[config.mk]
export PLATFORM = ihp-sg13g2
export DESIGN_NAME = bit_serializer
export DESIGN_NICKNAME = d
export VERILOG_FILES = /design/src/rtl/bit_serializer.sv
export SDC_FILE = /design/constraint.sdc
export NUM_CORES = 1
export LEC_CHECK = 0
export BUFFER_PORTS_ARGS = -buffer_cell sg13g2_buf_2
export CAP_MARGIN = 20
export CORE_AREA = 18 18 81 84
export DETAILED_ROUTE_END_ITERATION = 8
export DIE_AREA = 0 0 99 102
export PLACE_DENSITY = 0.46
export SLEW_MARGIN = 20
export SYNTH_ARGS = -nofsm -noshare
export SYNTH_HDL_FRONTEND = slang
export SYNTH_SLANG_ARGS = --single-unit
export TNS_END_PERCENT = 5
[constraint.sdc]
create_clock -name clk -period 1.6 [get_ports clk]
set_input_delay 0.16 -clock clk [delete_from_list [all_inputs] [get_ports clk]]
set_output_delay 0.16 -clock clk [all_outputs]
set_load 0.005 [all_outputs]
[src/rtl/bit_serializer.sv]
// bit_serializer: W-bit parallel word to 1 bit/cycle stream, valid/ready in.
// Ports: din/din_valid/din_ready in, flush abort, dout/dout_valid/dout_last out.
module bit_serializer #(
   parameter int W         = 8,
   parameter bit MSB_FIRST = 1'b1,
   parameter bit IDLE_BIT  = 1'b1
) (
   input  logic         clk,
   input  logic         rst,
   input  logic [W-1:0] din,
   input  logic         din_valid,
   output logic         din_ready,
   input  logic         flush,
   output logic         dout,
   output logic         dout_valid,
   output logic         dout_last
);

   localparam int CW = $clog2(W);
   localparam logic [CW-1:0] LAST = CW'(W - 1);

   typedef enum logic {IDLE, SHIFT} state_t;

   state_t         state, state_n;
   logic [CW-1:0]  cnt, cnt_n;
   logic [W-1:0]   sreg, sreg_n;
   logic           dout_n, vld_n, last_n;
   logic           xfer, at_end;

   // cnt is the shift-order index of the bit currently on dout
   assign at_end    = (cnt == LAST);
   assign din_ready = !rst && !flush && (state == IDLE || at_end);
   assign xfer      = din_valid && din_ready;

   always_ff @(posedge clk) begin
      if (rst) begin
         state      <= IDLE;
         cnt        <= '0;
         sreg       <= '0;
         dout       <= IDLE_BIT;
         dout_valid <= 1'b0;
         dout_last  <= 1'b0;
      end else begin
         state      <= state_n;
         cnt        <= cnt_n;
         sreg       <= sreg_n;
         dout       <= dout_n;
         dout_valid <= vld_n;
         dout_last  <= last_n;
      end
   end

   always_comb begin
      state_n = state;
      if (flush) begin
         state_n = IDLE;
      end else begin
         case (state)
            IDLE:    if (xfer) state_n = SHIFT;
            SHIFT:   if (at_end && !xfer) state_n = IDLE;
            default: state_n = IDLE;
         endcase
      end
   end

   // sreg holds only the bits not yet shown; the first bit
   // goes straight from din to the dout register on load.
   always_comb begin
      cnt_n  = cnt;
      sreg_n = sreg;
      dout_n = IDLE_BIT;
      vld_n  = 1'b0;
      last_n = 1'b0;
      if (flush) begin
         cnt_n = '0;
      end else if (xfer) begin
         cnt_n = '0;
         vld_n = 1'b1;
         if (MSB_FIRST) begin
            dout_n = din[W-1];
            sreg_n = {din[W-2:0], 1'b0};
         end else begin
            dout_n = din[0];
            sreg_n = {1'b0, din[W-1:1]};
         end
      end else if (state == SHIFT && !at_end) begin
         cnt_n  = cnt + 1'b1;
         vld_n  = 1'b1;
         last_n = (cnt_n == LAST);
         if (MSB_FIRST) begin
            dout_n = sreg[W-1];
            sreg_n = {sreg[W-2:0], 1'b0};
         end else begin
            dout_n = sreg[0];
            sreg_n = {1'b0, sreg[W-1:1]};
         end
      end else begin
         cnt_n = '0;
      end
   end

endmodule
==> metrics.md, run 1 <==
| Metric | Value |
|---|---|
| Yosys warnings | 1 |
| Worst rel slew slack | 81.8% |
| Post-synthesis sequential area ratio | 54.1% |
| Post_cts resized | 0 |
| # IOs | 16 |
| Gr usage total | 3.17% |
| Ordered cell list for the critical path | and2_1 > a221oi_1 > nor2_1 > nor4_2 |
| First-pass GRT wire length | 3440 um |
| Die Width | 99 um |
| Final-report hold violation count | 0 |
| Post-Route WL | 2040 um |
| Largest net degree at the start of global routing | 9 |
| Die height | 102 um |
| Synth top area cells | dfrbpq_1 (54%), nor4_2 (11%), nor3_1 (10%) |
| Synth cell types | 17 |
| Largest stage delay, worst path | 390 ps |
| Final WS setup | 487 ps |
| Net Sw Frac | 16.4% |
| Drt first pass iters | 4 |
| Tap Count | 0 |
| Reg power frac | 74.1% |
| Dpl ws | 482 ps |
| Layout cell share with drive strength beyond 1 | 24.2% |
| Max Cap Viol | 0 |
| GP Congestion | 0.455 |
| CP Max Fanout | 7 |
| Worst-Margin Slew | 457 ps |
| Clock Power Share | 17.4% |
| Sw power | 0.000101 W |
| CP delay by family, top | compound AO/OA/AOI/OAI gates |
| Final ANT Viol Nets | 0 |
| Initial Util | 29.4% |
| Critical Path RT | 1640 ps |
| Int Pwr | 0.000512 W |
| Metal4 wire length | 2 um |
| DR vias | 507 |
| CTS Buffer Depth | 2 |
| Worst VDD drop | 1.40 mV |
| Pwr dens | 425 mW/mm2 |
| Vias in the first global route | 571 |
| Critical Path AT | 1160 ps |
| Syn Area/Cell | 17.6 um2 |
| Area growth, synth to finish | 22.3% |
| Root Driver | buf_2 |
| Vias per cell | 5.12 |
| Dpl hpwl | 1580 um |
| Tot Pwr | 0.000613 W |
| Total gr overflow | 0 |
| Fmax | 898 MHz |
| TritonCTS buffer count | 3 |
| CP startpoint kind | flop |
| LEAKAGE | 162 nW |
| Critical path's slowest cell | a221oi_1 |
| Wire length on Metal2 | 1100 um |
| Tcrit/Tclk final | 69.6% |
| Worst Setup End Kind | flop |
| Unrepaired setup endpoints after global routing | false |
| CORE AREA | 0.00401 mm2 |
| TritonCTS clock tree | built |
| Initial DRC Count | 26 |
| Most frequent cells in the layout | buf_2 (18), nor3_1 (13), dfrbpq_1 (13), tiehi (13), nor2_1 (11) |
| Skew-Pair Late Insertion Delay | 170 ps |
| Max-fanout violation count | 0 |
| Comb pwr share | 8.4% |
| Hold-fix buffers, CTS | 0 |
| Post-synth top area share | 54.1% |
| Number of fill cells | 273 |
| Count of pins over their slew limit | 0 |
| Mapped cell area | 0.00118 mm2 |
| TNS Setup | 0 ps |
| Postcts setup bufs | 0 |
| Drt drc | 0 |
| Initial antenna violation count | 0 |
| # setup viols final | 0 |
| Die area | 0.0101 mm2 |
| Number of H-tree levels | 1 |
| Clock transition at path regs | 80 ps |
| Final Skew | 1.41 ps |
| ANT cells | 0 |
| CTS sink cnt | 13 |
| Synth Register Bits | 13 |
| Run status | finished, final reports clean |
| Period minus WS final | 1110 ps |
| Final Net Count | 112 |
| Commonest non-fill, non-tap cell in the layout | buf_2 |
| Core Rows | 17 |
| Hold Path Class | in2reg |
| WP buf/inv | 0 |
| Metal3 WL post-DR | 934 um |
| WS Path Type | reg2reg |
| Area leader, netlist | dfrbpq_1 |
| Routed len/inst | 20.6 um |
| I/O Buffers | 15 |
| Mapped Cells | 67 |
path summary, 6_finish.rpt:
kind	slack [ps]	cells past startpoint	endpoint	start
setup / recovery	490	4	sreg[6]$_SDFFE_PP0P_	cnt[1]$_SDFF_PP0_
hold / removal	150	3	sreg[1]$_SDFFE_PP0P_	din[0]
setup reg to reg	490	4	sreg[6]$_SDFFE_PP0P_	cnt[1]$_SDFF_PP0_
hold reg to reg	320	2	sreg[1]$_SDFFE_PP0P_	sreg[1]$_SDFFE_PP0P_
metal layers:
layer	GRT usage (%)	share of wire (%)	vias to the layer above
Metal5	0	0	-
Metal4	0	0.098	0
Metal3	5.24	46	2
Metal2	7.66	54	213
Metal1	-	-	292
registers in the layout, indices dropped and copies added, names as in the netlist:
signal,flops
dout_valid,1
dout,1
sreg,7
dout_last,1
cnt,3
area by class of cell:
cell class	instances	area [um2]	area share [%]
clock buffer	3	27.2	1.89
sequential	13	637	44.2
multi-input combinational	49	510	35.4
inverter	3	16.3	1.13
timing repair buffer	17	151	10.5
tie	13	94.3	6.55
clock inverter	1	5.44	0.378
synthesized netlist by cell type (all sizes together):
master  instances
nor3           13
nor2           11
a221oi          1
buf             1
xnor2           1
tiehi           1
a21oi           1
nand2b          2
nor4            6
dfrbpq         13
nand2           4
and2            5
nor2b           1
o21ai           1
nand3           2
xor2            1
inv             3
through the flow:
stage / hold WS [ps] / cell area [um2] / instances / util (%)
global placement: 303 / 1410 / 95 / 35.1
finish: 153 / 1440 / 99 / 35.9
detailed placement: 299 / 1410 / 95 / 35.1
floorplan: 213 / 1260 / 79 / -
CTS: 144 / 1440 / 99 / 35.9
global route: 151 / 1440 / 99 / 35.9
cells by family (layout without fill, tap and decap cells):
group	after synthesis	count (layout)	synth area share (%)
AND/OR/NAND/NOR	44	44	38.1
flip-flops	13	13	54.1
AO/OA/AOI/OAI	3	3	2.77
other	1	13	0.616
buffers and inverters	4	24	2.00
XOR/XNOR	2	2	2.47
worst register-to-register path, delay by kind of cell (launching register included):
kind | cells | stage delay (ps)
DFF | 1 | 220
AOI/OAI and AO/OA | 1 | 390
and+or+nand+nor | 3 | 380
power by group through the flow:
stage          Combinational [W]  Sequential (W)  Clock, W
3_3_place_gp           0.0000518        0.000464         0
2_1_floorplan          0.0000301        0.000462         0
4_1_cts                0.0000521        0.000453  0.000115
3_5_place_dp           0.0000518        0.000464         0
6_report               0.0000518        0.000454  0.000107
5_1_grt                0.0000593        0.000454  0.000123
Note: power is estimated with default switching activity, not from simulation.
==> inputs of run 2 (changes only) <==
Settings changed: PLACE_DENSITY 0.46 to 0.48.
Clock period 1.6 ns to 1 ns, I/O delays scaled along.
==> run 2 against run 1 <==
Net effect:
- final area increased by 2.5%
- clock power up 63%
- global-route usage rose by 0.052 points
- utilization grew 0.91 points
- worst setup slack worse by 390 ps
- clock skew increased by 1.5 ps
- sequential share of layout area down 0.72 points
- maximum frequency rose by 24%
- critical path type unchanged
- largest cell class unchanged
- largest power group unchanged
- highest routed layer unchanged
==> metrics.md, run 2 (synthesized netlist as in run 1, its figures left out) <==
| Metric | Value |
|---|---|
| Most flop-heavy register | sreg |
| Postcts setup bufs | 0 (unchanged) |
| Int Pwr | 0.000823 W (+61%) |
| FF-to-FF setup slack | 100 ps (-390 ps) |
| Critical Path AT | 950 ps (-210 ps) |
| Vias per cell | 5.11 (-0.26%) |
| Count of pins over their slew limit | 0 (unchanged) |
| Dpl hpwl | 1630 um (+3.3%) |
| Hold-fix buffers, CTS | 0 (unchanged) |
| # IOs | 16 (unchanged) |
| Setup crit start | cnt[0]$_SDFF_PP0_ |
| I/O Buffers | 15 (unchanged) |
| Run status | finished, final reports clean |
| Die Width | 99 um (unchanged) |
| Die area | 0.0101 mm2 (unchanged) |
| Worst rel slew slack | 92.4% (+11 points) |
| Final Net Count | 115 (+2.7%) |
| LEAKAGE | 160 nW (-1.4%) |
| Worst setup path endpoint | sreg[5]$_SDFFE_PP0P_ |
| Tcrit/Tclk final | 89.8% (+20 points) |
| Largest register FFs | 7 (unchanged) |
| Hold Path Cell Cnt | 3 (unchanged) |
| Clock Power Share | 17.6% (+0.2 points) |
| CORE AREA | 0.00401 mm2 (unchanged) |
| DR vias | 521 (+2.8%) |
| Skew-Pair Late Insertion Delay | 180 ps (about the same) |
| Reg power frac | 73.4% (-0.7 points) |
| R2r endpoint | sreg[5]$_SDFFE_PP0P_ |
| WHS | 98.1 ps (-54.4 ps) |
| Core Rows | 17 (unchanged) |
| Tap Count | 0 (unchanged) |
| Max-fanout violation count | 0 (unchanged) |
| Comb pwr share | 8.9% (+0.5 points) |
| WS Path Type | reg2reg |
| TritonCTS clock tree | built |
| Number of fill cells | 273 (unchanged) |
| Unrepaired setup endpoints after global routing | false |
| Hold Path Class | in2reg |
| CP Max Fanout | 7 (unchanged) |
| Pwr dens | 669 mW/mm2 (+57%) |
| Critical Path RT | 1050 ps (-590 ps) |
| Max Cap Viol | 0 (unchanged) |
| Final ANT Viol Nets | 0 (unchanged) |
| Post-Route WL | 2040 um (unchanged) |
| Gr usage total | 3.22% (+0.052 points) |
| Worst-Margin Slew | 191 ps (-266 ps) |
| R2R depth | 5 (+1) |
| Initial DRC Count | 50 (+92%) |
| Area growth, synth to finish | 25.4% |
| Worst VDD drop | 6.21 mV (+350%) |
| ANT cells | 0 (unchanged) |
| First-pass GRT wire length | 3380 um (-1.9%) |
| CTS Buffer Depth | 2 (unchanged) |
| Worst Setup End Kind | flop |
| Sw power | 0.000165 W (+64%) |
| Fmax | 1110 MHz (+24%) |
| CTS sink cnt | 13 (unchanged) |
| # setup viols final | 0 (unchanged) |
| Sequential cell area | 642 um2 (+0.85%) |
| Drt first pass iters | 3 (-1) |
| TritonCTS buffer count | 3 (unchanged) |
| Commonest non-fill, non-tap cell in the layout | buf_2 |
| Largest net degree at the start of global routing | 9 (unchanged) |
| Initial Util | 29.4% (unchanged) |
| Final Skew | 2.88 ps (+1.47 ps) |
| Total gr overflow | 0 (unchanged) |
| Period minus WS final | 898 ps (-215 ps) |
| CP startpoint kind | flop |
| GP Congestion | 0.452 (-0.57%) |
| Root Driver | buf_2 |
| Layout cell share with drive strength beyond 1 | 28.4% (+4.2 points) |
| Most frequent cells in the layout | buf_2 (19), nor3_1 (13), tiehi (13) |
| Die height | 102 um (unchanged) |
| Multi-input logic area | 510 um2 (unchanged) |
| TNS Setup | 0 ps (unchanged) |
| Post_cts resized | 0 (unchanged) |
| Initial antenna violation count | 0 (unchanged) |
| Final-report hold violation count | 0 (unchanged) |
| Number of H-tree levels | 1 (unchanged) |
| Clock transition at path regs | 80 ps (about the same) |
| Drt drc | 0 (unchanged) |
| Routed len/inst | 20.0 um (-2.9%) |
| Vias in the first global route | 571 (unchanged) |
| Largest regs | sreg x7, cnt x3 |
| FF-to-FF Start | cnt[0]$_SDFF_PP0_ |
| Net Sw Frac | 16.7% (+0.29 points) |
## run 2: changes by cell type in the layout (fill, tap and decap cells not counted), sizes merged
cell | previous run | this run
buf | 20 | 23
## run 2: power groups by stage
stage / clock (W) / sequential (W) / combinational [W]
after floorplan: 0 / 0.000740 / 0.0000481
after global placement: 0 / 0.000741 / 0.0000870
after detailed placement: 0 / 0.000741 / 0.0000876
after CTS: 0.000182 / 0.000724 / 0.0000879
after global routing: 0.000203 / 0.000725 / 0.0000999
final: 0.000174 / 0.000726 / 0.0000882
## run 2: cell type report
type	instances	area share [%]
flip-flops and latches	13	43.5
multi-input cells	49	34.5
clock buffers	3	1.84
inverters	3	1.11
clock inverters	1	0.369
repair buffers	20	12.3
tie cells	13	6.39
## run 2: how the worst min path moves through the flow
stage	start	endpoint	slack, ps
finish	din[0]	sreg[1]$_SDFFE_PP0P_	100
global route	din[0]	sreg[1]$_SDFFE_PP0P_	90
CTS	din[0]	sreg[1]$_SDFFE_PP0P_	90
detailed placement	din[0]	sreg[1]$_SDFFE_PP0P_	290
global placement	din[0]	sreg[1]$_SDFFE_PP0P_	280
floorplan	rst	sreg[1]$_SDFFE_PP0P_	150
## run 2: critical path: stages (launching register included)
cell	delay, ps
dfrbpq_2	220
nor2b_1	80
a221oi_1	140
buf_2	150
nor2_1	60
nor4_2	130
## run 2: routing by layer
layer	vias to the layer above	GRT usage [%]	routed length [um]	part of all wire, %
Metal1	298	-	-	-
Metal2	221	8.46	1180	58
Metal3	2	4.79	850	42
Metal4	0	0	10	0.49
Metal5	-	0	0	0
## run 2: metrics by stage
stage          power [W]  utilization [%]  setup slack, ps  instance area (um2)  instances
2_1_floorplan   0.000788                -             98.7                 1260         79
3_3_place_gp    0.000828             35.8             79.3                 1440         98
3_5_place_dp    0.000828             35.8             62.2                 1440         98
4_1_cts         0.000994             36.7             29.7                 1470        102
5_1_grt          0.00103             36.8             6.16                 1480        102
6_report        0.000988             36.8              102                 1480        102
